This run uses the IHP SG13G2 PDK with a modified .lib file. The gates' delay, capacitance and power values were changed, so the results differ from those of the original IHP SG13G2. The other PDK files (.lef, .gds, wire RC) are unchanged.

## config.mk

```make
export PLATFORM = ihp-sg13g2
export DESIGN_NAME = warp_issue_scheduler
export DESIGN_NICKNAME = d
export VERILOG_FILES = /design/src/rtl/warp_issue_scheduler_pkg.sv /design/src/rtl/warp_rr_picker.sv /design/src/rtl/warp_issue_scheduler.sv
export SDC_FILE = /design/constraint.sdc
export NUM_CORES = 1
export LEC_CHECK = 0
export ABC_AREA = 1
export ABC_CLOCK_PERIOD_IN_PS = 2400
export BUFFER_PORTS_ARGS = -buffer_cell sg13g2_buf_1
export CAP_MARGIN = 5
export CORE_MARGIN = 18
export CORE_UTILIZATION = 59
export DETAILED_ROUTE_END_ITERATION = 7
export LIB_FILES = /design/modified/sg13g2_stdcell_typ_1p20V_25C.lib
export PLACE_DENSITY = 0.82
export SLEW_MARGIN = 10
export SYNTH_ARGS = -nofsm -noshare
export SYNTH_HDL_FRONTEND = slang
export SYNTH_HIERARCHICAL = 1
export SYNTH_SLANG_ARGS = --single-unit
```

## constraint.sdc

```tcl
create_clock -name clk -period 2.4 [get_ports clk]
set_clock_uncertainty 0.15 [all_clocks]
set_input_delay 0.36 -clock clk [delete_from_list [all_inputs] [get_ports clk]]
set_output_delay 0.36 -clock clk [all_outputs]
set_load 0.01 [all_outputs]
```

## src/rtl/warp_issue_scheduler_pkg.sv

```systemverilog
// Shared constants and encodings for the warp issue scheduler.
// Holds warp count, index width, warp-state and CTA FSM encodings.
package warp_issue_scheduler_pkg;

    localparam int NUM_WARP     = 4;
    localparam int NUM_WARP_LOG = 2;

    typedef logic [NUM_WARP_LOG-1:0] warp_idx_t;

    // Per-warp state
    localparam logic [1:0] W_IDLE     = 2'd0;
    localparam logic [1:0] W_ACTIVE   = 2'd1;
    localparam logic [1:0] W_WAIT_BAR = 2'd2;
    localparam logic [1:0] W_DONE     = 2'd3;

    // CTA-level FSM
    localparam logic [1:0] S_IDLE = 2'd0;
    localparam logic [1:0] S_RUN  = 2'd1;
    localparam logic [1:0] S_FIN  = 2'd2;

    // (base + off) modulo NUM_WARP, off in [0, NUM_WARP]
    function automatic warp_idx_t wrap_add(
        input warp_idx_t base,
        input int        off
    );
        int s;
        s = int'(base) + off;
        if (s >= NUM_WARP) begin
            s = s - NUM_WARP;
        end
        return warp_idx_t'(s);
    endfunction

endpackage

```

## src/rtl/warp_rr_picker.sv

```systemverilog
// Combinational round-robin picker over the eligible-warp mask.
// Ports: elig_i mask, ptr_i search start -> valid_o, grant_o index.
module warp_rr_picker
    import warp_issue_scheduler_pkg::*;
(
    input  logic [NUM_WARP-1:0] elig_i,
    input  warp_idx_t           ptr_i,
    output logic                valid_o,
    output warp_idx_t           grant_o
);

    // Walk offsets from farthest to nearest so the warp
    // closest to ptr_i is the last (winning) assignment.
    always_comb begin
        valid_o = 1'b0;
        grant_o = ptr_i;
        for (int k = NUM_WARP - 1; k >= 0; k--) begin
            if (elig_i[wrap_add(ptr_i, k)]) begin
                valid_o = 1'b1;
                grant_o = wrap_add(ptr_i, k);
            end
        end
    end

endmodule

```

## src/rtl/warp_issue_scheduler.sv

```systemverilog
// Warp issue scheduler: tracks per-warp CTA state and picks one
// ready warp per cycle, round-robin, with a registered issue port.
// Inputs: clk, reset (sync, high), stall_i, launch_i, warpEnMask_i,
//   warpReady_i, syncDone_i, ctaExit_i, exitWarp_i, issueSync_i.
// Outputs: issueValid_o, issueWarp_o, ctaDone_o (all registered).
// Build option WARP_SCHED_GREEDY_EN: keep re-issuing the last warp
//   while it stays active and ready.
module warp_issue_scheduler
    import warp_issue_scheduler_pkg::*;
(
    input  logic                    clk,
    input  logic                    reset,
    input  logic                    stall_i,
    input  logic                    launch_i,
    input  logic [NUM_WARP-1:0]     warpEnMask_i,
    input  logic [NUM_WARP-1:0]     warpReady_i,
    input  logic                    syncDone_i,
    input  logic                    ctaExit_i,
    input  logic [NUM_WARP_LOG-1:0] exitWarp_i,
    input  logic                    issueSync_i,
    output logic                    issueValid_o,
    output logic [NUM_WARP_LOG-1:0] issueWarp_o,
    output logic                    ctaDone_o
);

    logic [1:0]          fsm_q, fsm_d;
    logic [1:0]          wstate_q [NUM_WARP];
    logic [1:0]          wstate_d [NUM_WARP];
    warp_idx_t           ptr_q, ptr_d;
    logic                issue_valid_q, issue_valid_d;
    warp_idx_t           issue_warp_q, issue_warp_d;
    logic                cta_done_q, cta_done_d;

    logic [NUM_WARP-1:0] elig;
    logic [NUM_WARP-1:0] sync_hit;
    logic                pick_valid;
    warp_idx_t           pick_idx;
    logic                stick;
    logic                sel_valid;
    warp_idx_t           sel_warp;
    logic                all_done;

    // The warp on the issue port right now was picked last cycle;
    // it is the one excluded from back-to-back issue and the one
    // a barrier report refers to.
    always_comb begin
        elig     = '0;
        sync_hit = '0;
        for (int i = 0; i < NUM_WARP; i++) begin
            elig[i] = (wstate_q[i] == W_ACTIVE)
                   && warpReady_i[i]
                   && !(issue_valid_q
                        && issue_warp_q == warp_idx_t'(i));
            sync_hit[i] = issueSync_i
                       && issue_valid_q
                       && issue_warp_q == warp_idx_t'(i)
                       && (wstate_q[i] == W_ACTIVE);
        end
    end

    warp_rr_picker u_picker (
        .elig_i  (elig),
        .ptr_i   (ptr_q),
        .valid_o (pick_valid),
        .grant_o (pick_idx)
    );

`ifdef WARP_SCHED_GREEDY_EN
    assign stick = issue_valid_q
                && (wstate_q[issue_warp_q] == W_ACTIVE)
                && warpReady_i[issue_warp_q];
`else
    assign stick = 1'b0;
`endif

    assign sel_valid = stick | pick_valid;
    assign sel_warp  = stick ? issue_warp_q : pick_idx;

    always_comb begin
        fsm_d         = fsm_q;
        wstate_d      = wstate_q;
        ptr_d         = ptr_q;
        issue_valid_d = issue_valid_q;
        issue_warp_d  = issue_warp_q;
        cta_done_d    = cta_done_q;
        all_done      = 1'b0;
        if (!stall_i) begin
            issue_valid_d = sel_valid;
            cta_done_d    = 1'b0;
            if (sel_valid) begin
                issue_warp_d = sel_warp;
                ptr_d        = wrap_add(sel_warp, 1);
            end
            unique case (1'b1)
                (fsm_q == S_IDLE): begin
                    if (launch_i) begin
                        for (int i = 0; i < NUM_WARP; i++) begin
                            wstate_d[i] = warpEnMask_i[i]
                                        ? W_ACTIVE : W_DONE;
                        end
                        fsm_d = S_RUN;
                    end
                end
                (fsm_q == S_RUN): begin
                    // Later assignments win: exit over sync,
                    // barrier release over a same-cycle barrier.
                    for (int i = 0; i < NUM_WARP; i++) begin
                        if (syncDone_i
                            && wstate_q[i] == W_WAIT_BAR) begin
                            wstate_d[i] = W_ACTIVE;
                        end
                        if (sync_hit[i] && !syncDone_i) begin
                            wstate_d[i] = W_WAIT_BAR;
                        end
                        if (ctaExit_i
                            && exitWarp_i == warp_idx_t'(i)) begin
                            wstate_d[i] = W_DONE;
                        end
                    end
                    all_done = 1'b1;
                    for (int i = 0; i < NUM_WARP; i++) begin
                        if (wstate_d[i] != W_DONE) begin
                            all_done = 1'b0;
                        end
                    end
                    if (all_done) begin
                        fsm_d      = S_FIN;
                        cta_done_d = 1'b1;
                    end
                end
                (fsm_q == S_FIN): begin
                    fsm_d = S_IDLE;
                    for (int i = 0; i < NUM_WARP; i++) begin
                        wstate_d[i] = W_IDLE;
                    end
                end
                default: begin
                    fsm_d = S_IDLE;
                end
            endcase
        end
    end

    always_ff @(posedge clk) begin
        if (reset) begin
            fsm_q         <= S_IDLE;
            ptr_q         <= '0;
            issue_valid_q <= 1'b0;
            issue_warp_q  <= '0;
            cta_done_q    <= 1'b0;
            for (int i = 0; i < NUM_WARP; i++) begin
                wstate_q[i] <= W_IDLE;
            end
        end else begin
            fsm_q         <= fsm_d;
            ptr_q         <= ptr_d;
            issue_valid_q <= issue_valid_d;
            issue_warp_q  <= issue_warp_d;
            cta_done_q    <= cta_done_d;
            for (int i = 0; i < NUM_WARP; i++) begin
                wstate_q[i] <= wstate_d[i];
            end
        end
    end

    assign issueValid_o = issue_valid_q;
    assign issueWarp_o  = issue_warp_q;
    assign ctaDone_o    = cta_done_q;

endmodule
```

## ihp-sg13g2_excerpts/config.mk

```make
# From ihp-sg13g2/config.mk (excerpt)
# The design's config.mk overrides what is set with ?=.
export DONT_USE_CELLS += \
sg13g2_lgcp_1 \
sg13g2_sighold \
sg13g2_slgcp_1 \
sg13g2_dfrbp_2
export IO_PLACER_V ?= Metal2
export IO_PLACER_H ?= Metal3
export CORE_MARGIN ?= 17.5
export PLACE_DENSITY ?= 0.65
export MIN_ROUTING_LAYER    ?= Metal2
export MAX_ROUTING_LAYER    ?= Metal5
```

## ihp-sg13g2_excerpts/tech.lef

```lef
# From ihp-sg13g2/lef/sg13g2_tech.lef (excerpt)
LAYER Metal1
  TYPE ROUTING ;
  DIRECTION HORIZONTAL ;
  PITCH 0.42 ;
  WIDTH 0.16 ;
END Metal1
LAYER Metal2
  TYPE ROUTING ;
  DIRECTION VERTICAL ;
  PITCH 0.48 ;
  WIDTH 0.20 ;
END Metal2
LAYER Metal3
  TYPE ROUTING ;
  DIRECTION HORIZONTAL ;
  PITCH 0.42 ;
  WIDTH 0.20 ;
END Metal3
LAYER Metal4
  TYPE ROUTING ;
  DIRECTION VERTICAL ;
  PITCH 0.48 ;
  WIDTH 0.20 ;
END Metal4
LAYER Metal5
  TYPE ROUTING ;
  DIRECTION HORIZONTAL ;
  PITCH 0.42 ;
  WIDTH 0.20 ;
END Metal5
# From ihp-sg13g2/lef/sg13g2_stdcell.lef (excerpt)
SITE CoreSite
  CLASS CORE ;
  SIZE 0.48 BY 3.78 ;
END CoreSite
```

## ihp-sg13g2_excerpts/setRC.tcl

```tcl
# From ihp-sg13g2/setRC.tcl (excerpt)
# Resistance in kohm and capacitance in pF, per um of wire. Final timing uses extracted values instead.
set_layer_rc -layer Metal2 -resistance 2.53519E-03 -capacitance 1.69121E-04
set_layer_rc -layer Metal3 -resistance 1.54329E-03 -capacitance 1.82832E-04
set_layer_rc -layer Metal4 -resistance 6.31424E-04 -capacitance 1.66454E-04
set_layer_rc -layer Metal5 -resistance 6.84051E-04 -capacitance 8.57431E-05
set_wire_rc -signal -resistance 2.07259E-03 -capacitance 1.73072E-04
set_wire_rc -clock -resistance 2.48603E-03 -capacitance 1.44812E-04
```

## ihp-sg13g2_excerpts/modified/cells.lib

```liberty
/* Modified .lib (not the original IHP SG13G2 values) */
/* An excerpt, not the whole library; the values are the modified ones that the flow read. Cells:
   for some kinds of gate, the type with the most total area after synthesis. Some cells of the
   worst setup path after layout are included. Some of that path's arcs have their delay table, with
   only the index points near the path's slews and loads. The other tables are samples, cut to their
   first index points. Everything else is left out. */
/* /design/modified/sg13g2_stdcell_typ_1p20V_25C.lib (modified) */
library (sg13g2_stdcell_typ_1p20V_25C) {
  delay_model : table_lookup;
  capacitive_load_unit (1,pf);
  leakage_power_unit : "1pW";
  time_unit : "1ns";
  voltage_unit : "1V";
  nom_voltage : 1.2;
  power_lut_template (POWER_7x7ds1) {
    variable_1 : input_transition_time;
    variable_2 : total_output_net_capacitance;
  }
  lu_table_template (TIMING_DELAY_7x7ds1) {
    variable_1 : input_net_transition;
    variable_2 : total_output_net_capacitance;
  }
  power_lut_template (passive_POWER_7x1ds1) {
    variable_1 : input_transition_time;
  }
  cell (sg13g2_a21o_1) {
    area : 12.7008;
    cell_leakage_power : 188.372;
    pin (X) {
      direction : "output";
      function : "((A1*A2)+B1)";
      timing () {
        related_pin : "A1";
        timing_sense : positive_unate;
        timing_type : combinational;
        cell_rise (TIMING_DELAY_7x7ds1) {
          index_1 ("0.0186, 0.0966, 0.174");
          index_2 ("0.001, 0.0234, 0.039");
          values ( \
            "0.132461, 0.248394, 0.320576", \
            "0.191295, 0.307433, 0.37958", \
            "0.23299, 0.35097, 0.423172" \
          );
        }
      }
    }
    pin (A1) {
      direction : "input";
      capacitance : 0.00315239;
    }
    pin (A2) {
      direction : "input";
      capacitance : 0.00325651;
    }
    pin (B1) {
      direction : "input";
      capacitance : 0.00305269;
    }
  }
  cell (sg13g2_and3_1) {
    area : 12.7008;
    cell_leakage_power : 164.261;
    pin (X) {
      direction : "output";
      function : "(A*B*C)";
      timing () {
        related_pin : "A";
        timing_sense : positive_unate;
        timing_type : combinational;
        cell_rise (TIMING_DELAY_7x7ds1) {
          index_1 ("0.0186, 0.0966");
          index_2 ("0.001, 0.0234, 0.039");
          values ( \
            "0.125861, 0.231711, 0.293259", \
            "0.17038, 0.276945, 0.338897" \
          );
        }
      }
    }
    pin (A) {
      direction : "input";
      capacitance : 0.00296679;
    }
    pin (B) {
      direction : "input";
      capacitance : 0.00294186;
    }
    pin (C) {
      direction : "input";
      capacitance : 0.0029513;
    }
  }
  cell (sg13g2_buf_1) {
    area : 7.2576;
    cell_leakage_power : 86.0473;
    pin (X) {
      direction : "output";
      function : "A";
      timing () {
        related_pin : "A";
        timing_sense : positive_unate;
        timing_type : combinational;
        cell_rise (TIMING_DELAY_7x7ds1) {
          index_1 ("0.0186, 0.0966");
          index_2 ("0.001, 0.0234");
          values ( \
            "0.0447308, 0.103784", \
            "0.0746769, 0.134305" \
          );
        }
      }
    }
    pin (A) {
      direction : "input";
      capacitance : 0.00219549;
    }
  }
  cell (sg13g2_dfrbpq_1) {
    area : 48.9888;
    cell_leakage_power : 449.254;
    pin (Q) {
      direction : "output";
      function : "IQ";
      timing () {
        related_pin : "CLK";
        timing_sense : non_unate;
        timing_type : rising_edge;
        cell_rise (TIMING_DELAY_7x7ds1) {
          index_1 ("0.0186, 0.0966");
          index_2 ("0.001, 0.0234, 0.039");
          values ( \
            "0.162564, 0.230418, 0.275467", \
            "0.201638, 0.27009, 0.315259" \
          );
        }
      }
    }
    pin (CLK) {
      direction : "input";
      capacitance : 0.00246502;
      internal_power () {
        rise_power (passive_POWER_7x1ds1) {
          index_1 ("0.0186, 0.0966");
          values ( \
            "0.00706995, 0.00682272" \
          );
        }
      }
    }
    pin (D) {
      direction : "input";
      capacitance : 0.00126346;
    }
    pin (RESET_B) {
      direction : "input";
      capacitance : 0.00452713;
    }
    ff (IQ,IQN) {
      clear : "RESET_B'";
      clocked_on : "CLK";
      next_state : "D";
    }
  }
  cell (sg13g2_inv_1) {
    area : 5.4432;
    cell_leakage_power : 78.124;
    pin (Y) {
      direction : "output";
      function : "!(A)";
      timing () {
        related_pin : "A";
        timing_sense : negative_unate;
        timing_type : combinational;
        cell_rise (TIMING_DELAY_7x7ds1) {
          index_1 ("0.0186, 0.0966, 0.174");
          index_2 ("0.001, 0.0234");
          values ( \
            "0.0271454, 0.112064", \
            "0.0525801, 0.16814", \
            "0.0652863, 0.21256" \
          );
        }
        cell_fall (TIMING_DELAY_7x7ds1) {
          index_1 ("0.0186, 0.0966");
          index_2 ("0.001, 0.0234");
          values ( \
            "0.0262466, 0.0952356", \
            "0.0523831, 0.155562" \
          );
        }
      }
      internal_power () {
        related_pin : "A";
        rise_power (POWER_7x7ds1) {
          index_1 ("0.0186, 0.0966, 0.174");
          index_2 ("0.001, 0.0234, 0.039");
          values ( \
            "0.00118433, 0.00152297, 0.00151832", \
            "0.00118398, 0.00133446, 0.00139426", \
            "0.00132709, 0.00129102, 0.00132714" \
          );
        }
      }
    }
    pin (A) {
      direction : "input";
      capacitance : 0.00235131;
    }
  }
  cell (sg13g2_nand2_1) {
    area : 7.2576;
    cell_leakage_power : 129.993;
    pin (Y) {
      direction : "output";
      function : "!(A*B)";
      timing () {
        related_pin : "A";
        timing_sense : negative_unate;
        timing_type : combinational;
        cell_rise (TIMING_DELAY_7x7ds1) {
          index_1 ("0.0186, 0.0966, 0.174");
          index_2 ("0.001, 0.0234");
          values ( \
            "0.0261257, 0.0998893", \
            "0.0502614, 0.14894", \
            "0.0623062, 0.187804" \
          );
        }
      }
      timing () {
        related_pin : "B";
        timing_sense : negative_unate;
        timing_type : combinational;
        cell_fall (TIMING_DELAY_7x7ds1) {
          index_1 ("0.0186, 0.0966, 0.174");
          index_2 ("0.001, 0.0234, 0.039");
          values ( \
            "0.04032, 0.147401, 0.220638", \
            "0.0686486, 0.189819, 0.263957", \
            "0.0850669, 0.225813, 0.303602" \
          );
        }
      }
      internal_power () {
        related_pin : "B";
        rise_power (POWER_7x7ds1) {
          index_1 ("0.0186, 0.0966, 0.174");
          index_2 ("0.001, 0.0234, 0.039");
          values ( \
            "0.00163043, 0.00175375, 0.00173312", \
            "0.00150292, 0.00163996, 0.00164431", \
            "0.00160016, 0.00158842, 0.00161944" \
          );
        }
      }
    }
    pin (A) {
      direction : "input";
      capacitance : 0.00245304;
    }
    pin (B) {
      direction : "input";
      capacitance : 0.0025314;
    }
  }
  cell (sg13g2_nor2_1) {
    area : 7.2576;
    cell_leakage_power : 121.068;
    pin (Y) {
      direction : "output";
      function : "!(A+B)";
    }
    pin (A) {
      direction : "input";
      capacitance : 0.00261498;
    }
    pin (B) {
      direction : "input";
      capacitance : 0.00251039;
    }
  }
  cell (sg13g2_nor2_2) {
    area : 10.8864;
    pin (Y) {
      direction : "output";
      function : "!(A+B)";
      timing () {
        related_pin : "A";
        timing_sense : negative_unate;
        timing_type : combinational;
        cell_fall (TIMING_DELAY_7x7ds1) {
          index_1 ("0.0186, 0.0966");
          index_2 ("0.001, 0.0234");
          values ( \
            "0.0345214, 0.0741927", \
            "0.0713793, 0.13427" \
          );
        }
      }
    }
    pin (A) {
      direction : "input";
      capacitance : 0.00499086;
    }
    pin (B) {
      direction : "input";
      capacitance : 0.00481972;
    }
  }
  cell (sg13g2_o21ai_1) {
    area : 9.072;
    cell_leakage_power : 211.489;
    pin (Y) {
      direction : "output";
      function : "!((A1+A2)*B1)";
      timing () {
        related_pin : "A2";
        timing_sense : negative_unate;
        timing_type : combinational;
        cell_rise (TIMING_DELAY_7x7ds1) {
          index_1 ("0.0186, 0.0966, 0.174, 0.3294");
          index_2 ("0.001, 0.0234, 0.039");
          values ( \
            "0.0894802, 0.331037, 0.495316", \
            "0.134483, 0.385548, 0.550365", \
            "0.166069, 0.438796, 0.604284", \
            "0.211639, 0.537783, 0.713023" \
          );
        }
      }
    }
    pin (A1) {
      direction : "input";
      capacitance : 0.0034727;
    }
    pin (A2) {
      direction : "input";
      capacitance : 0.00344082;
    }
    pin (B1) {
      direction : "input";
      capacitance : 0.00330592;
    }
  }
  cell (sg13g2_tiehi) {
    area : 7.2576;
    cell_leakage_power : 75.4859;
    pin (L_HI) {
      direction : "output";
      function : "1";
    }
  }
  cell (sg13g2_xnor2_1) {
    area : 14.5152;
    cell_leakage_power : 241.511;
    pin (Y) {
      direction : "output";
      function : "!(A^B)";
      timing () {
        related_pin : "A";
        timing_sense : non_unate;
        timing_type : combinational;
        cell_rise (TIMING_DELAY_7x7ds1) {
          index_1 ("0.0186, 0.0966, 0.174");
          index_2 ("0.001, 0.0234");
          values ( \
            "0.0652753, 0.223698", \
            "0.0983254, 0.2623", \
            "0.118857, 0.29564" \
          );
        }
      }
    }
    pin (A) {
      direction : "input";
      capacitance : 0.00646506;
    }
    pin (B) {
      direction : "input";
      capacitance : 0.00585156;
    }
  }
}
```

# results with the modified .lib
**Use of the excerpt's cells after synthesis**

Instances and area:

| cell type | number | area of all instances (µm²) |
|---|---|---|
| dfrbpq_1 | 16 | 783.8 |
| nand2_1 | 92 | 667.7 |
| inv_1 | 37 | 201.4 |
| o21ai_1 | 15 | 136.1 |
| nor2_1 | 14 | 101.6 |
| a21o_1 | 2 | 25.4 |
| nor2_2 | 2 | 21.8 |
| xnor2_1 | 1 | 14.5 |
| and3_1 | 1 | 12.7 |
| buf_1 | 1 | 7.3 |
| tiehi | 1 | 7.3 |
| types not in the excerpt (8) | 54 | 549.8 |
| total | 236 | 2529.3 |

**Slew, load and delay along the final worst setup path**

Loads are pin plus wire capacitance. Wire resistance can move a delay away from a plain table lookup.

- Path kind: register -> register
- Clock arrival at the launching flip-flop: 0.1665 ns

Arcs:

| cell type | arc | edges | wire delay to the input (ns) | input slew (ns) | load capacitance (pF) | arc delay (ns) |
|---|---|---|---|---|---|---|
| dfrbpq_1 | CLK to Q | rise to rise | 0.0000 | 0.0423 | 0.0196 | 0.2306 |
| inv_1 | A to Y | rise to fall | 0.0004 | 0.0904 | 0.0102 | 0.0918 |
| nand2_1 | A to Y | fall to rise | 0.0000 | 0.0661 | 0.0091 | 0.0730 |
| o21ai_1 | A2 to Y | rise to fall | 0.0001 | 0.0660 | 0.0033 | 0.0979 |
| nor2_1 | B to Y | fall to rise | 0.0000 | 0.0750 | 0.0091 | 0.1504 |
| nand2_1 | B to Y | rise to fall | 0.0001 | 0.1422 | 0.0055 | 0.1051 |
| nand2_2 | B to Y | fall to rise | 0.0000 | 0.0781 | 0.0154 | 0.0784 |
| nor2_2 | A to Y | rise to fall | 0.0001 | 0.0606 | 0.0106 | 0.0766 |
| nand2_1 | A to Y | fall to rise | 0.0001 | 0.0499 | 0.0039 | 0.0467 |
| nand2_1 | B to Y | rise to fall | 0.0000 | 0.0380 | 0.0185 | 0.1335 |
| inv_1 | A to Y | fall to rise | 0.0001 | 0.1442 | 0.0081 | 0.1029 |
| nand2_1 | A to Y | rise to fall | 0.0001 | 0.0808 | 0.0122 | 0.1182 |
| o21ai_1 | A2 to Y | fall to rise | 0.0001 | 0.1003 | 0.0054 | 0.1856 |
| o21ai_1 | A2 to Y | rise to fall | 0.0000 | 0.1488 | 0.0025 | 0.1209 |
| inv_1 | A to Y | fall to rise | 0.0000 | 0.0655 | 0.0014 | 0.0443 |

- Arrival: 1.8234 ns
- Required time: 2.2952 ns
- Setup slack: 0.4718 ns

# results with the modified .lib
==> key figures <==
Outcome
  • Status: finished clean

Floorplan
  • CORE AREA: 0.00416 mm²
  • Io pins: 21
  • Die H: 101 µm
  • Tapcell count: 0
  • Die width: 101 µm
  • Initial Utilization: 60.7%
  • Site Rows: 17
  • Die area: 0.0103 mm²

Yosys
  • FF+latch count, synth: 16
  • Syn Inst Count: 236
  • Ys Warns: 4
  • Netlist Area Pre-Place: 0.00253 mm²
  • Seq/Total Area, Yosys: 31.0%
  • Top cells by area, synth: dfrbpq_1 (31%), nand2_1 (26%), inv_1 (8.0%)
  • Mux contribution to synthesized area: 0%
  • Synth area leader: dfrbpq_1
  • Largest family of logic cells by synthesized area: simple AND/OR/NAND/NOR gates
  • Syn_area_per_cell: 10.7 µm²
  • Top-area cell type share of the netlist area: 31.0%
  • Compound-Gate Fraction of Synth Area: 6.38%
  • Post-synthesis xor/xnor area fraction: 0.574%
  • Distinct cells, synth: 19
  • Post-synthesis simple-gate area fraction: 50.6%

Critical path
  • CP max FO: 6
  • Critical Path Sink Type: flop
  • Critical path arrival: 1.82 ns
  • Worst reg2reg path depth: 14
  • Reg-to-reg slack, setup: 0.47 ns
  • Worst Path Required: 2.30 ns
  • Worst R2R End: ptr_q[1]
  • CP Class: reg2reg
  • Startpoint Class: flop
  • R2R Path Start: issueWarp_o[0]

Clock tree
  • Hold Buf Count CTS: 0
  • TritonCTS clock tree: done
  • Cts repair resizes: 0
  • Clock Latency Late Sink: 0.17 ns
  • CTS buffer count: 5
  • Longest Clk Path Bufs: 2
  • CTS Sinks: 16
  • CTS HTree Levels: 2
  • Post-CTS Setup Inserts: 0
  • Clk slew on worst S/H paths: 0.04 ns
  • Clock tree root driver cell: buf_2

STA
  • Period minus WS final: 1.93 ns
  • Slew headroom: 74.5%
  • Pins over their fanout limit: 0
  • Final hold vios: 0
  • RSZ-0062 raised after global routing: no
  • Final setup margin: 0.472 ns
  • FMAX: 519 MHz
  • Final count of negative-setup-slack endpoints: 0
  • Worst-margin pin slew: 0.639 ns
  • Setup TNS Final: 0 ns
  • Slew Limit Fails: 0
  • Final period util: 80.3%
  • Final hold slack: 0.235 ns

Global routing
  • Largest net degree at the start of global routing: 9
  • Metal3 GRT Util: 8.64%
  • Gr usage total: 6.20%
  • Total gr overflow: 0
  • Vias in the first global route: 1373
  • Initial antenna violation count: 0
  • Busiest grt layer: Metal2
  • GR Layer Usage Metal4: 0%
  • First-pass GRT wire length: 7330 µm
  • Metal2 Use GR: 17.4%

Place
  • GP Congestion: 0.489
  • Pre-CTS setup slack: 0.481 ns
  • Port bufs: 20
  • Detailed-placement wirelength estimate: 3590 µm
  • Post-DP Area: 0.00281 mm²

Final layout
  • Nets: 298
  • Fill cell count: 272
  • Commonest cells after routing, fill and taps aside: nand2_1 (92), inv_1 (37), buf_1 (24)
  • Utilization after layout: 68.5%
  • Commonest non-fill, non-tap cell in the layout: nand2_1
  • Layout cell share with drive strength beyond 1: 10.4%
  • Fin area: 0.00285 mm²
  • Antenna diode count: 0
  • Area delta synth->final: 12.7%

Power and ir drop
  • Combinational power share: 23.2%
  • Worst IR Drop VDD: 1.29 mV
  • Flop pwr share: 56.6%
  • Leak: 108 nW
  • NetSw: 0.136 mW
  • Switching Share: 30.3%
  • Power density over the cells: 157 mW/mm²
  • Pint: 0.313 mW
  • Clk pwr share: 20.1%

Drt
  • Iter 0 DRT Violations: 103
  • First-pass detailed-route iteration total: 4
  • Post-DR wirelength/cell: 15.4 µm
  • Via count: 1408
  • DRC Markers: 0
  • ANT nets after route: 0
  • Routed WL: 4280 µm
  • Vias per inst: 5.05

Hold path
  • WHS Endpoint: ctaDone_o
  • Worst Hold Class: reg2reg
  • Worst Hold Depth: 4
  • Hold_sp: ctaDone_o

Job
  • Max_cap viols: 0
## cell type report
| class | instances | area, µm² | share of cell area [%] |
|---|---|---|---|
| multi-input combinational | 176 | 1460 | 51.1 |
| timing repair buffer | 24 | 174 | 6.11 |
| clock buffer | 5 | 45.4 | 1.59 |
| tie | 16 | 116 | 4.07 |
| inverter | 42 | 274 | 9.61 |
| sequential | 16 | 784 | 27.5 |
## worst max path at each step
stage / start / end / slack, ns / cells past startpoint
finish: issueWarp_o[0] / ptr_q[1] / 0.47 / 14
global route: issueWarp_o[0] / ptr_q[1] / 0.21 / 14
CTS: issueWarp_o[0] / ptr_q[1] / 0.51 / 14
detailed placement: warpReady_i[3] / ptr_q[1] / 0.48 / 15
global placement: warpReady_i[3] / ptr_q[1] / 0.54 / 13
floorplan: warpReady_i[3] / ptr_q[1] / 0.65 / 14
## power by group through the flow
stage / sequential (mW) / combinational, mW / clock (mW)
2_1_floorplan: 0.257 / 0.0737 / 0
3_3_place_gp: 0.257 / 0.102 / 0
3_5_place_dp: 0.257 / 0.103 / 0
4_1_cts: 0.254 / 0.104 / 0.0920
5_1_grt: 0.256 / 0.122 / 0.104
6_report: 0.254 / 0.104 / 0.0904
## synthesized netlist by cell type, drive strengths merged
master	n
a21o	2
and3	1
buf	1
dfrbpq	16
inv	42
nand2	109
nand2b	9
nand3	20
nand4	1
nor2	16
nor3	2
o21ai	15
tiehi	1
xnor2	1
## logic make-up after synthesis
group           after synthesis
simple gates                158
buf+inv                      43
compound gates               17
flops                        16
xor+xnor                      1
other cells                   1
## layer usage
layer	wire length (µm)	up-vias
Metal4	153	0
Metal1	-	793
Metal2	2460	581
Metal3	1670	34
Metal5	0	-
## critical path, stage by stage, from the launching register on
cell,delay (ns)
dfrbpq_1,0.23
inv_1,0.09
nand2_1,0.07
o21ai_1,0.10
nor2_1,0.15
nand2_1,0.11
nand2_2,0.08
nor2_2,0.08
nand2_1,0.05
nand2_1,0.13
inv_1,0.10
nand2_1,0.12
o21ai_1,0.19
o21ai_1,0.12
inv_1,0.04
## sequential cells by signal, summed over array words and instances (netlist names)
name / cells
fsm_q: 2
ctaDone_o: 1
ptr_q: 2
wstate_q: 8
issueValid_o: 1
issueWarp_o: 2
## metrics by stage
stage	power [mW]	cells
after floorplan	0.331	251
after global placement	0.359	274
after detailed placement	0.360	274
after CTS	0.450	279
after global routing	0.481	279
final	0.449	279
Note: power is estimated with default switching activity, not from simulation.
